===== src/rtl/result_bcd_converter_pkg.sv =====
// result_bcd_converter_pkg: shared FSM encoding and seven-segment constants
// Segment patterns are active-low in g..a order (bit 6 = g, bit 0 = a).
package result_bcd_converter_pkg;
   typedef enum logic [1:0] {IDLE, SHIFT, DONE} state_t;
   localparam logic [6:0] SEG_BLANK = 7'b1111111;
   localparam logic [6:0] SEG_MINUS = 7'b0111111;
   // Index 9 first so that SEG_TABLE[d] yields the pattern for digit d.
   localparam logic [9:0][6:0] SEG_TABLE = {
      7'b0010000, 7'b0000000, 7'b1111000, 7'b0000010, 7'b0010010,
      7'b0011001, 7'b0110000, 7'b0100100, 7'b1111001, 7'b1000000
   };
endpackage


===== src/rtl/bcd_to_7seg.sv =====
// bcd_to_7seg: one BCD nibble to active-low seven-segment pattern
// Ports: d = BCD digit in, seg = active-low segments g..a out.
// Values above 9 never occur from the converter and decode as blank.
module bcd_to_7seg
   import result_bcd_converter_pkg::*;
(
   input  logic [3:0] d,
   output logic [6:0] seg
);
   assign seg = (d <= 4'd9) ? SEG_TABLE[d] : SEG_BLANK;
endmodule


===== src/rtl/result_bcd_converter.sv =====
// result_bcd_converter: sequential double-dabble conversion of an adder result to BCD and seven-segment
// Ports: Clock/Reset (async, active-high); Z, Overflow, Signed, Start in;
//        Busy, Done, Digits (packed BCD, digit 0 in [3:0]), Negative, OvfOut, HEX (active-low, sign on top) out.
module result_bcd_converter
   import result_bcd_converter_pkg::*;
#(
   parameter int n  = 8,
   parameter int ND = 3
)(
   input  logic                  Clock,
   input  logic                  Reset,
   input  logic [n-1:0]          Z,
   input  logic                  Overflow,
   input  logic                  Signed,
   input  logic                  Start,
   output logic                  Busy,
   output logic                  Done,
   output logic [4*ND-1:0]       Digits,
   output logic                  Negative,
   output logic                  OvfOut,
   output logic [7*(ND+1)-1:0]   HEX
);
   localparam int CW = $clog2(n + 1);
   state_t state, state_next;
   logic [CW-1:0] cnt;
   logic [4*ND-1:0] bcd, bcd_adj;
   logic [n-1:0] mag, mag_load;
   logic [4*ND+n-1:0] sh;
   logic neg_c, ovf_c, is_neg, last;
   assign is_neg   = Signed && Z[n-1];
   // Two's-complement negate in n bits; -2^(n-1) maps onto itself, read as unsigned 2^(n-1).
   assign mag_load = is_neg ? (~Z) + n'(1) : Z;
   assign last     = (cnt == CW'(n - 1));
   assign sh       = {bcd_adj, mag} << 1;
   always_comb begin
      bcd_adj = bcd;
      for (int i = 0; i < ND; i++)
         bcd_adj[4*i +: 4] = (bcd[4*i +: 4] >= 4'd5) ? bcd[4*i +: 4] + 4'd3 : bcd[4*i +: 4];
   end
   always_comb begin
      state_next = state;
      Busy       = 1'b0;
      Done       = 1'b0;
      unique case (state)
         IDLE:    state_next = Start ? SHIFT : IDLE;
         SHIFT: begin
            Busy       = 1'b1;
            state_next = last ? DONE : SHIFT;
         end
         DONE: begin
            Done       = 1'b1;
            state_next = IDLE;
         end
         default: state_next = IDLE;
      endcase
   end
   always_ff @(posedge Clock or posedge Reset) begin
      if (Reset) begin
         state    <= IDLE;
         cnt      <= '0;
         bcd      <= '0;
         mag      <= '0;
         neg_c    <= 1'b0;
         ovf_c    <= 1'b0;
         Digits   <= '0;
         Negative <= 1'b0;
         OvfOut   <= 1'b0;
      end else begin
         state <= state_next;
         if (state == IDLE && Start) begin
            cnt   <= '0;
            bcd   <= '0;
            mag   <= mag_load;
            neg_c <= is_neg;
            ovf_c <= Overflow;
         end else if (state == SHIFT) begin
            {bcd, mag} <= sh;
            cnt        <= cnt + CW'(1);
            // Final iteration: publish the shifted result directly so all three outputs change together.
            if (last) begin
               Digits   <= sh[n +: 4*ND];
               Negative <= neg_c;
               OvfOut   <= ovf_c;
            end
         end
      end
   end
   genvar g;
   generate
      for (g = 0; g < ND; g++) begin : g_seg
         bcd_to_7seg u_seg (.d(Digits[4*g +: 4]), .seg(HEX[7*g +: 7]));
      end
   endgenerate
   assign HEX[7*ND +: 7] = Negative ? SEG_MINUS : SEG_BLANK;
endmodule


===== config.mk =====
export PLATFORM = ihp-sg13g2
export DESIGN_NAME = result_bcd_converter
export DESIGN_NICKNAME = d
export VERILOG_FILES = /design/src/rtl/result_bcd_converter_pkg.sv /design/src/rtl/bcd_to_7seg.sv /design/src/rtl/result_bcd_converter.sv
export SDC_FILE = /design/constraint.sdc
export NUM_CORES = 1
export LEC_CHECK = 0
export BUFFER_PORTS_ARGS = -buffer_cell sg13g2_buf_4
export CAP_MARGIN = 20
export CORE_MARGIN = 17
export CORE_UTILIZATION = 30
export CTS_CLUSTER_DIAMETER = 150
export DETAILED_ROUTE_END_ITERATION = 12
export PLACE_DENSITY = 0.59
export SLEW_MARGIN = 40
export SYNTH_ARGS = -nofsm -noshare
export SYNTH_HDL_FRONTEND = slang
export SYNTH_SLANG_ARGS = --single-unit

===== constraint.sdc =====
create_clock -name Clock -period 1.5 [get_ports Clock]
set_input_delay 0.3 -clock Clock [delete_from_list [all_inputs] [get_ports Clock]]
set_output_delay 0.3 -clock Clock [all_outputs]
set_load 0.01 [all_outputs]

==> out/qor_table.md, run 1 <==
| Stage | Parameter | Value |
|:---|:---|:---|
| timing | Setup repair after global routing missed its margin | no |
| yosys | Part of the Yosys area used for sequential elements | 46.6% |
| place | Number of instances in the placed design | 351 |
| setup path | Crit Path Class | reg2out |
| finish | Post-Layout Inst Area | 5370 um^2 |
| power | NetSw | 0.00173 W |
| route | Number of search-and-repair iterations in the first detailed-routing pass | 4 |
| timing | Setup violation total in the final timing report | 0 |
| setup path | Critical path required time | 1.20 ns |
| finish | Area growth from synthesis to layout | 21.7% |
| place | Post-Place Cell Area | 5210 um^2 |
| route | Detailed-route via count | 2,067 |
| setup path | Start point of the critical path | Digits[7] |
| hold path | Worst min path class | in2reg |
| power | Leak pwr | 579 nW |
| timing | Worst-Margin Slew | 0.253 ns |
| die | Starting Density | 31.2% |
| timing | Part of the cycle the worst path needs | 87.1% |
| cts | Clock tree buffer depth | 2 |
| route | Average wire per cell in the routed design | 22.2 um |
| status | Status | finished, final reports clean |
| cts | CTS resizes | 0 |
| place | Worst setup slack before clock tree synthesis | 0.335 ns |
| cts | Root Buffer | sg13g2_buf_4 |
| yosys | Post-Synthesis Cell Area | 4420 um^2 |
| power | Proportion of power drawn by the clock network | 8.8% |
| global route | Global-route usage over all layers | 4.83% |
| global route | Maximum number of pins on one net before global-route repair | 9 |
| setup path | Endpoint kind of the worst setup timing path | output pin |
| setup path | Largest driver fanout on the critical path | 8 |
| die | DIE AREA | 24,100 um^2 |
| power | Logic pwr share | 44.9% |
| power | Flop pwr share | 46.2% |
| global route | Wire length of the first global-routing pass | 13,200 um |
| place | Buffers on Ports | 50 |
| route | Count of nets left with antenna violations after detail routing | 0 |
| yosys | Mean Syn Cell Area | 15.3 um^2 |
| die | Vert. Die Dim | 155 um |
| setup path | Startpoint of the most critical register-to-register path | state[1] |
| yosys | Number of distinct standard cells referenced by the synthesized netlist | 28 |
| job | Max-capacitance violation count | 0 |
| cts | TritonCTS clock tree | done |
| cts | Clock transition at the registers of the reported paths | 0.04 ns |
| timing | Maximum frequency from static timing analysis | 765 MHz |
| setup path | Worst R2R Path Depth | 6 |
| timing | Pins over their fanout limit | 0 |
| route | Drt via density | 5.65 |
| cts | Number of clock buffers inserted by TritonCTS | 9 |
| finish | Number of nets at the end of the flow | 375 |
| place | Final weighted congestion of routability-driven global placement | 0.488 |
| cts | Total setup buffers inserted after CTS | 0 |
| setup path | Arrival time at the worst endpoint | 1.01 ns |
| cts | Clock network latency to the later pin of the worst-skew pair | 0.23 ns |
| power | Largest vdd supply drop | 11.0 mV |
| timing | Final-report hold violation count | 0 |
| timing | Final sum of negative setup slack | 0 ns |
| route | Total routed wirelength | 8110 um |
| global route | Number of antenna violations at the first check in global routing | 0 |
| finish | Post-layout instance count excluding filler cells | 366 |
| power | Switching Share | 31.5% |
| route | Iter 0 DRT Violations | 92 |
| place | Detailed placement HPWL | 6430 um |
| setup path | Minimum setup slack among reg-to-reg paths | 0.38 ns |
| timing | Worst max-slew margin expressed relative to the limit | 89.9% |
| setup path | Critical Path Source Type | flip-flop |
| cts | TritonCTS sink count | 42 |
| die | Die X-Extent | 155 um |
| setup path | FF-to-FF End | Digits[6] |
| finish | Share of layout cells above drive strength 1 | 21.6% |
| timing | Min Clock Period, post-route | 1.31 ns |
| die | Number of cell rows | 31 |
| cts | Deepest level of the CTS H-tree | 3 |
| route | Residual DRC count | 0 |
| cts | # hold bufs at CTS | 0 |
| die | Number of well taps | 0 |
| yosys | Seq cells post-synth | 42 |
| finish | Fill count | 913 |
| finish | Antenna Cells | 0 |
| die | Ports | 57 |
| timing | Worst Skew | 0.00782 ns |
| global route | Overall overflow remaining after global route | 0 |
| hold path | Depth of the worst hold-timing path | 3 |
| yosys | Post-synthesis cell count | 288 |
| timing | Worst Setup Slack, final | 0.193 ns |
| power | Internal portion of total power | 0.00375 W |
| global route | Via count of the first global-routing pass | 2,138 |
| die | Core area | 14,200 um^2 |
| setup path | Timing endpoint of the critical path | HEX[10] |
| yosys | Total of warnings raised by yosys | 1 |
| power | PwrDens | 1020 nW/um^2 |
| timing | Max Slew Vio Count | 0 |
-- placed cells by master (no fill, tap or decap), types with 5 or more instances in the layout --
master / synthesis / routed
sg13g2_a22oi_1: 18 / 18
sg13g2_mux2_2: 6 / 6
sg13g2_nor2b_1: 5 / 5
sg13g2_tiehi: 1 / 6
sg13g2_nand3_1: 9 / 9
sg13g2_a21oi_2: 7 / 7
sg13g2_nand2_1: 26 / 26
sg13g2_buf_1: 13 / 22
sg13g2_xor2_1: 7 / 7
sg13g2_buf_4: 2 / 59
sg13g2_a21oi_1: 11 / 11
sg13g2_buf_2: 3 / 5
sg13g2_nand2b_1: 9 / 9
sg13g2_o21ai_1: 43 / 43
sg13g2_a21o_1: 10 / 10
sg13g2_inv_1: 25 / 31
sg13g2_or2_1: 5 / 5
sg13g2_dfrbpq_1: 42 / 42
sg13g2_and2_1: 6 / 6
sg13g2_nor2_1: 22 / 22
-- cell usage after synthesis --
library cell / number / area, um^2
sg13g2_nor2_1: 22 / 160
sg13g2_a22oi_1: 18 / 195
sg13g2_dfrbpq_1: 42 / 2060
sg13g2_mux2_2: 6 / 120
sg13g2_buf_4: 2 / 29.0
sg13g2_buf_1: 13 / 94.3
sg13g2_a21o_1: 10 / 127
sg13g2_and3_1: 1 / 12.7
sg13g2_xnor2_1: 3 / 43.5
sg13g2_a21oi_1: 11 / 99.8
sg13g2_nor3_1: 4 / 36.3
sg13g2_or4_1: 1 / 14.5
sg13g2_o21ai_1: 43 / 390
sg13g2_xor2_1: 7 / 102
sg13g2_tiehi: 1 / 7.26
sg13g2_nand2b_1: 9 / 81.6
sg13g2_nor3_2: 1 / 16.3
sg13g2_nand3_1: 9 / 81.6
sg13g2_a221oi_1: 2 / 29.0
sg13g2_buf_8: 2 / 47.2
sg13g2_mux2_1: 4 / 72.6
sg13g2_nor2b_1: 5 / 45.4
sg13g2_or2_1: 5 / 45.4
sg13g2_a21oi_2: 7 / 102
sg13g2_nand2_1: 26 / 189
sg13g2_inv_1: 25 / 136
sg13g2_and2_1: 6 / 54.4
sg13g2_buf_2: 3 / 27.2
-- worst min-delay path by stage --
stage,from,endpoint
after floorplan,neg_c,Negative
after global placement,mag[2],mag[2]
after detailed placement,mag[2],mag[2]
after CTS,Z[0],mag[0]
after global routing,Overflow,ovf_c
final,Z[0],mag[0]
-- state kept, by name, indices dropped and copies added (netlist names) --
name and count:
neg_c 1, bcd 12, cnt 4, Digits 12, OvfOut 1, ovf_c 1, state 2, Negative 1
mag 8
-- layer usage --
| layer | track usage, % | wire (um) | part of all wire (%) | up-vias |
|---|---|---|---|---|
| Metal1 | - | - | - | 1156 |
| Metal2 | 11.6 | 4280 | 53 | 900 |
| Metal3 | 8.07 | 3760 | 46 | 11 |
| Metal4 | 0 | 60 | 0.74 | 0 |
| Metal5 | 0 | 0 | 0 | - |
-- metrics by stage --
| step | util (%) | hold WS [ns] | power, W |
|---|---|---|---|
| floorplan | - | 0.262 | 0.00392 |
| global placement | 36.8 | 0.280 | 0.00504 |
| detailed placement | 36.8 | 0.284 | 0.00506 |
| CTS | 37.9 | 0.241 | 0.00555 |
| global route | 37.9 | 0.234 | 0.00590 |
| finish | 37.9 | 0.257 | 0.00548 |
-- area by class of cell --
| cell class | instances | area (um^2) | area share (%) |
|---|---|---|---|
| flip-flops and latches | 42 | 2060 | 38.3 |
| multi-input cells | 200 | 2020 | 37.6 |
| repair buffers | 78 | 954 | 17.8 |
| inverters | 25 | 136 | 2.53 |
| clock buffers | 9 | 131 | 2.43 |
| tie cells | 6 | 43.5 | 0.811 |
| clock inverters | 6 | 32.7 | 0.608 |
-- power by group through the flow --
stage	registers, W	clock network [W]	logic [W]
after CTS	0.00254	0.000495	0.00252
after floorplan	0.00251	0	0.00140
after global placement	0.00255	0	0.00249
final	0.00253	0.000483	0.00246
after global routing	0.00260	0.000539	0.00275
after detailed placement	0.00256	0	0.00250
-- worst max-delay path: stages, from the launching register on --
cell and delay [ns]:
sg13g2_dfrbpq_1 0.22, sg13g2_buf_1 0.16, sg13g2_a21o_1 0.13, sg13g2_a22oi_1 0.11, sg13g2_nand2b_1 0.08, sg13g2_buf_4 0.08
-- kinds of logic (layout without fill, tap and decap cells) --
| kind of cell | count (synthesis) | after routing | synth area share, % |
|---|---|---|---|
| AO/OA/AOI/OAI | 91 | 91 | 21.4 |
| XOR/XNOR | 10 | 10 | 3.29 |
| buffers and inverters | 45 | 118 | 7.56 |
| flip-flops | 42 | 42 | 46.6 |
| multiplexers | 10 | 10 | 4.36 |
| other | 1 | 6 | 0.164 |
| AND/OR/NAND/NOR | 89 | 89 | 16.7 |
No activity file was read; power rests on OpenSTA's default activity.
==> run 2: changes to the inputs <==
- REMOVE_ABC_BUFFERS: unset -> 1
==> run 2 against run 1 <==
Against the previous run: sequential share of layout area is 0.33 points higher; non-clock buffer count decreased by 3; core utilization shrank 0.32 points; flip-flop and latch count is the same; cell count shrank 0.82%; cell area decreased by 0.84%; sequential power hardly changed; combinational power is essentially flat; clock power about the same; worst hold slack improved by 0.00080 ns; global-route usage is 0.15 points lower; critical path type unchanged; largest power group unchanged.
==> out/qor_table.md, run 2 (synthesized netlist as in run 1, its figures left out) <==
| Stage | Parameter | Value | Delta |
|:---|:---|:---|:---|
| status | Status | finished, final reports clean | unchanged |
| die | Core area | 14,200 um^2 | unchanged |
| global route | Overall overflow remaining after global route | 0 | unchanged |
| power | Switching Share | 31.8% | was 31.5% |
| cts | Clock tree buffer depth | 2 | unchanged |
| die | Ports | 57 | unchanged |
| setup path | Critical path required time | 1.20 ns | about the same |
| route | Residual DRC count | 0 | unchanged |
| power | Internal portion of total power | 0.00374 W | was 0.00375 W |
| cts | Number of clock buffers inserted by TritonCTS | 9 | unchanged |
| setup path | Largest driver fanout on the critical path | 7 | was 8 |
| setup path | Peak per-stage delay on the critical path | 0.26 ns | was 0.22 ns |
| route | Average wire per cell in the routed design | 21.9 um | was 22.2 um |
| power | Logic pwr share | 45.0% | was 44.9% |
| timing | Worst max-slew margin expressed relative to the limit | 90.5% | was 89.9% |
| power | Largest vdd supply drop | 18.4 mV | was 11.0 mV |
| cts | Clock network latency to the later pin of the worst-skew pair | 0.23 ns | about the same |
| finish | Antenna Cells | 0 | unchanged |
| cts | TritonCTS clock tree | done | unchanged |
| setup path | Endpoint kind of the worst setup timing path | output pin | unchanged |
| die | DIE AREA | 24,100 um^2 | unchanged |
| route | Drt via density | 5.64 | was 5.65 |
| finish | Area growth from synthesis to layout | 20.6% | was 21.7% |
| timing | Setup violation total in the final timing report | 0 | unchanged |
| die | Vert. Die Dim | 155 um | unchanged |
| finish | Number of nets at the end of the flow | 372 | was 375 |
| finish | Share of layout cells above drive strength 1 | 20.4% | was 21.6% |
| power | Flop pwr share | 46.2% | about the same |
| power | PwrDens | 1030 nW/um^2 | was 1020 nW/um^2 |
| global route | Maximum number of pins on one net before global-route repair | 9 | unchanged |
| die | Die X-Extent | 155 um | unchanged |
| timing | Worst-Margin Slew | 0.237 ns | was 0.253 ns |
| timing | Maximum frequency from static timing analysis | 750 MHz | was 765 MHz |
| global route | Via count of the first global-routing pass | 2,134 | was 2,138 |
| timing | Part of the cycle the worst path needs | 88.9% | was 87.1% |
| power | Total power | 0.00549 W | was 0.00548 W |
| finish | Area of combinational cells with multiple inputs | 2020 um^2 | unchanged |
| cts | CTS resizes | 0 | unchanged |
| route | Iter 0 DRT Violations | 66 | was 92 |
| timing | Final-report hold violation count | 0 | unchanged |
| cts | # hold bufs at CTS | 0 | unchanged |
| timing | Smallest hold slack | 0.258 ns | was 0.257 ns |
| setup path | Chain of cells forming the critical path | buf_1 > nor2_1 > o21ai_1 > nand3_1 > buf_4 | was buf_1 > a21o_1 > a22oi_1 > nand2b_1 > buf_4 |
| setup path | Crit Path Class | reg2out | unchanged |
| place | Post-Place Cell Area | 5160 um^2 | was 5210 um^2 |
| route | Count of nets left with antenna violations after detail routing | 0 | unchanged |
| power | Leak pwr | 580 nW | was 579 nW |
| finish | Post-Layout Inst Area | 5330 um^2 | was 5370 um^2 |
| power | Proportion of power drawn by the clock network | 8.8% | about the same |
| cts | Deepest level of the CTS H-tree | 3 | unchanged |
| timing | Min Clock Period, post-route | 1.33 ns | was 1.31 ns |
| hold path | Depth of the worst hold-timing path | 3 | unchanged |
| finish | Register Area | 2060 um^2 | unchanged |
| place | Final weighted congestion of routability-driven global placement | 0.493 | was 0.488 |
| die | Starting Density | 31.2% | unchanged |
| timing | Setup repair after global routing missed its margin | no | unchanged |
| finish | Utilization of the core after routing | 37.6% | was 37.9% |
| hold path | Worst min path class | in2reg | unchanged |
| cts | Root Buffer | sg13g2_buf_4 | unchanged |
| timing | Pins over their fanout limit | 0 | unchanged |
| place | Detailed placement HPWL | 6250 um | was 6430 um |
| die | Number of well taps | 0 | unchanged |
| finish | Most frequent cells in the layout | sg13g2_buf_4 (59), sg13g2_o21ai_1 (43), sg13g2_dfrbpq_1 (42) | unchanged |
| cts | Total setup buffers inserted after CTS | 0 | unchanged |
| finish | Largest registers | Digits: 12 flops, bcd: 12 flops, mag: 8 flops | unchanged |
| timing | Worst Skew | 0.00408 ns | was 0.00782 ns |
| place | Buffers on Ports | 50 | unchanged |
| timing | Max Slew Vio Count | 0 | unchanged |
| cts | TritonCTS sink count | 42 | unchanged |
| route | Detailed-route via count | 2,046 | was 2,067 |
| setup path | Worst R2R Path Depth | 6 | unchanged |
| global route | Global-route usage over all layers | 4.68% | was 4.83% |
| setup path | Slowest cell on crit path | sg13g2_dfrbpq_1 | unchanged |
| global route | Wire length of the first global-routing pass | 13,000 um | was 13,200 um |
| finish | Fill count | 916 | was 913 |
| route | Total routed wirelength | 7970 um | was 8110 um |
| global route | Number of antenna violations at the first check in global routing | 0 | unchanged |
| setup path | Arrival time at the worst endpoint | 1.03 ns | was 1.01 ns |
| die | Number of cell rows | 31 | unchanged |
| cts | Clock transition at the registers of the reported paths | 0.04 ns | about the same |
| finish | Most common library cell in the layout ignoring fill and taps | sg13g2_buf_4 | unchanged |
| route | Number of search-and-repair iterations in the first detailed-routing pass | 4 | unchanged |
| setup path | Critical Path Source Type | flip-flop | unchanged |
| job | Max-capacitance violation count | 0 | unchanged |
| power | NetSw | 0.00175 W | was 0.00173 W |
-- run 2: cell count changes in the layout (fill, tap and decap cells not counted) --
cell	delta
sg13g2_buf_1	+2
sg13g2_buf_2	-4
sg13g2_buf_8	-1
-- run 2: worst paths after layout --
path / start / end / slack [ns]
worst max-delay path: Digits[1] / HEX[0] / 0.17
worst min-delay path: Z[0] / mag[0] / 0.26
worst max register to register: cnt[0] / Digits[9] / 0.35
worst min register to register: neg_c / Negative / 0.29
max in group asynchronous: Reset / Digits[3] / 0.76
min in group asynchronous: Reset / cnt[1] / 0.43
-- run 2: layout make-up --
class	count	area share, %
Clock buffer	9	2.45
Clock inverter	6	0.613
Inverter	25	2.55
Multi-Input combinational cell	200	37.9
Sequential cell	42	38.6
Tie cell	6	0.817
Timing Repair Buffer	75	17.1
-- run 2: metrics by stage --
step                worst slack [ns]  setup TNS [ns]  cells
floorplan                    -0.0123         -0.0613    273
global placement               0.369               0    348
detailed placement             0.347               0    348
CTS                            0.149               0    363
global route                  0.0452               0    363
finish                         0.167               0    363
-- run 2: per-layer routing --
| metal | vias to the layer above | GRT usage, % | routed length, um |
|---|---|---|---|
| Metal5 | - | 0 | 0 |
| Metal4 | 0 | 0 | 81 |
| Metal3 | 13 | 7.93 | 3630 |
| Metal2 | 886 | 11.1 | 4250 |
| Metal1 | 1147 | - | - |
-- run 2: power by group through the flow --
stage	sequential (W)	clock (W)	combinational, W
global route	0.00260	0.000545	0.00275
detailed placement	0.00256	0	0.00250
CTS	0.00254	0.000501	0.00251
floorplan	0.00257	0	0.00126
global placement	0.00255	0	0.00247
finish	0.00253	0.000484	0.00247
-- run 2: worst max-delay path, delay by kind of cell (launching register included) --
family                 cells  cell delay (ns)
AOI/OAI and AO/OA          1             0.12
DFF                        1             0.26
and+or+nand+nor            2             0.17
buffers and inverters      2             0.25
==> run 3: changes to the inputs <==
- CORE_MARGIN: 17 -> unset
==> run 3 against run 2 <==
Against the previous run: fmax grew 1.3%; register-to-register slack about the same; clock skew increased by 0.00062 ns; core utilization rose by 0.27 points; first-iteration DRC count is 50% higher; clock-buffer cell count unchanged; via count increased by 2.7%; total power rose by 0.42%; worst setup slack improved by 0.017 ns; cell count up 0.55%; worst hold slack gained 0.011 ns; wire length up 2.9%; highest routed layer unchanged.
==> out/qor_table.md, run 3 (synthesized netlist as in run 1, its figures left out) <==
| Stage | Parameter | Value | Delta |
|:---|:---|:---|:---|
| hold path | Depth of the worst hold-timing path | 2 | was 3 |
| cts | TritonCTS sink count | 42 | unchanged |
| route | Detailed-route via count | 2,101 | was 2,046 |
| finish | Largest registers | Digits: 12 flops, bcd: 12 flops, mag: 8 flops | unchanged |
| global route | Global-route usage over all layers | 4.74% | was 4.68% |
| route | Number of search-and-repair iterations in the first detailed-routing pass | 4 | unchanged |
| global route | Number of antenna violations at the first check in global routing | 0 | unchanged |
| power | Largest vdd supply drop | 11.1 mV | was 18.4 mV |
| hold path | Worst min path class | in2reg | unchanged |
| route | Drt via density | 5.76 | was 5.64 |
| cts | Clock tree buffer depth | 2 | unchanged |
| cts | CTS resizes | 0 | unchanged |
| setup path | Critical Path Source Type | flip-flop | unchanged |
| setup path | Arrival time at the worst endpoint | 1.02 ns | was 1.03 ns |
| timing | Final-report hold violation count | 0 | unchanged |
| global route | Maximum number of pins on one net before global-route repair | 9 | unchanged |
| finish | Post-Layout Inst Area | 5370 um^2 | was 5330 um^2 |
| global route | Overall overflow remaining after global route | 0 | unchanged |
| setup path | Critical path's top delay family | buffers and inverters | was flip-flops |
| timing | Worst Skew | 0.00470 ns | was 0.00408 ns |
| global route | Via count of the first global-routing pass | 2,221 | was 2,134 |
| cts | # hold bufs at CTS | 0 | unchanged |
| die | Core area | 14,200 um^2 | unchanged |
| job | Max-capacitance violation count | 0 | unchanged |
| timing | Worst Setup Slack, final | 0.185 ns | was 0.167 ns |
| setup path | Startpoint of the most critical register-to-register path | cnt[0] | unchanged |
| cts | Total setup buffers inserted after CTS | 0 | unchanged |
| finish | Antenna Cells | 0 | unchanged |
| cts | Number of clock buffers inserted by TritonCTS | 9 | unchanged |
| timing | Maximum frequency from static timing analysis | 760 MHz | was 750 MHz |
| setup path | Peak per-stage delay on the critical path | 0.25 ns | was 0.26 ns |
| setup path | Worst R2R Path Depth | 6 | unchanged |
| finish | Area growth from synthesis to layout | 21.5% | was 20.6% |
| route | Residual DRC count | 0 | unchanged |
| die | Ports | 57 | unchanged |
| place | Buffers on Ports | 50 | unchanged |
| setup path | Endpoint kind of the worst setup timing path | output pin | unchanged |
| setup path | Slowest cell on crit path | sg13g2_dfrbpq_1 | unchanged |
| power | Leak pwr | 577 nW | was 580 nW |
| finish | Number of nets at the end of the flow | 374 | was 372 |
| place | Worst setup slack before clock tree synthesis | 0.324 ns | was 0.347 ns |
| timing | Min Clock Period, post-route | 1.32 ns | was 1.33 ns |
| cts | Clock transition at the registers of the reported paths | 0.04 ns | about the same |
| global route | GR Layer Usage Metal2 | 11.4% | was 11.1% |
| timing | Max Slew Vio Count | 0 | unchanged |
| timing | Worst-Margin Slew | 0.243 ns | was 0.237 ns |
| die | Number of cell rows | 31 | unchanged |
| global route | Metal3 track utilization from global routing | 7.95% | was 7.93% |
| cts | Deepest level of the CTS H-tree | 3 | unchanged |
| timing | Part of the cycle the worst path needs | 87.7% | was 88.9% |
| hold path | Min-Delay Endpoint | ovf_c | was mag[0] |
| place | Final weighted congestion of routability-driven global placement | 0.503 | was 0.493 |
| global route | Global routing's busiest layer | Metal2 | unchanged |
| timing | Setup violation total in the final timing report | 0 | unchanged |
| die | Die X-Extent | 156 um | was 155 um |
| global route | Grt Metal4 use | 0% | unchanged |
| die | Vert. Die Dim | 156 um | was 155 um |
| route | Iter 0 DRT Violations | 99 | was 66 |
| timing | Setup repair after global routing missed its margin | no | unchanged |
| setup path | Minimum setup slack among reg-to-reg paths | 0.34 ns | was 0.35 ns |
| die | Starting Density | 31.2% | unchanged |
| timing | Pins over their fanout limit | 0 | unchanged |
| place | Detailed placement HPWL | 6310 um | was 6250 um |
| place | Post-Place Cell Area | 5200 um^2 | was 5160 um^2 |
| cts | Root Buffer | sg13g2_buf_4 | unchanged |
| finish | Share of layout cells above drive strength 1 | 21.6% | was 20.4% |
| route | Count of nets left with antenna violations after detail routing | 0 | unchanged |
| finish | Utilization of the core after routing | 37.9% | was 37.6% |
| route | Total routed wirelength | 8200 um | was 7970 um |
| timing | Worst max-slew margin expressed relative to the limit | 90.3% | was 90.5% |
| die | Number of well taps | 0 | unchanged |
| power | PwrDens | 1030 nW/um^2 | about the same |
| setup path | Worst path bufs/invs | 2 | unchanged |
| setup path | Crit Path Class | reg2out | unchanged |
| setup path | Chain of cells forming the critical path | buf_1 > a21o_1 > a22oi_1 > o21ai_1 > buf_4 | was buf_1 > nor2_1 > o21ai_1 > nand3_1 > buf_4 |
| die | DIE AREA | 24,400 um^2 | was 24,100 um^2 |
| hold path | Min-delay src | Overflow | was Z[0] |
| global route | Wire length of the first global-routing pass | 13,500 um | was 13,000 um |
| route | Average wire per cell in the routed design | 22.5 um | was 21.9 um |
| setup path | Critical path required time | 1.20 ns | about the same |
| status | Status | finished, final reports clean | unchanged |
| finish | Most common library cell in the layout ignoring fill and taps | sg13g2_buf_4 | unchanged |
| setup path | FF-to-FF End | Negative | was Digits[9] |
| cts | Clock network latency to the later pin of the worst-skew pair | 0.22 ns | was 0.23 ns |
| finish | Most frequent cells in the layout | sg13g2_buf_4 (59), sg13g2_o21ai_1 (43), sg13g2_dfrbpq_1 (42) | unchanged |
| setup path | Largest driver fanout on the critical path | 7 | unchanged |
| cts | TritonCTS clock tree | done | unchanged |
==> run 3: cell types whose count changed in the layout (fill, tap and decap cells not counted) <==
cell	previous run	this run
sg13g2_buf_1	24	21
sg13g2_buf_8	0	1
sg13g2_buf_2	1	5
==> run 3: layout make-up <==
cell class              instances  area (um^2)
fillers                       920         8810
flip-flops and latches         42         2060
multi-input cells             200         2020
tie cells                       6         43.5
inverters                      25          136
clock inverters                 6         32.7
repair buffers                 77          947
clock buffers                   9          131
==> run 3: routing by layer <==
layer   up-vias  wire, um
Metal1     1155         -
Metal2      924      4300
Metal3       22      3820
Metal4        0        76
Metal5        -         0
==> run 3: how the worst max path moves through the flow <==
stage	from	end	cells past startpoint
floorplan	state[0]	Digits[0]	3
global placement	Start	bcd[1]	6
detailed placement	Start	bcd[10]	6
CTS	Digits[7]	HEX[13]	5
global route	Digits[0]	HEX[0]	5
finish	Digits[7]	HEX[13]	5
==> run 3: where the power goes <==
part	switching, W	internal [W]
Sequential	0.000331	0.00220
Combinational	0.00117	0.00132
Clock	0.000254	0.000232
Total	0.00175	0.00376
==> run 3: metrics by stage <==
stage	power [W]	instances	setup TNS (ns)	hold slack, ns
4_1_cts	0.00558	365	0	0.258
3_3_place_gp	0.00503	350	0	0.283
6_report	0.00551	365	0	0.269
5_1_grt	0.00592	365	0	0.241
3_5_place_dp	0.00507	350	0	0.287
2_1_floorplan	0.00383	273	-0.0613	0.262
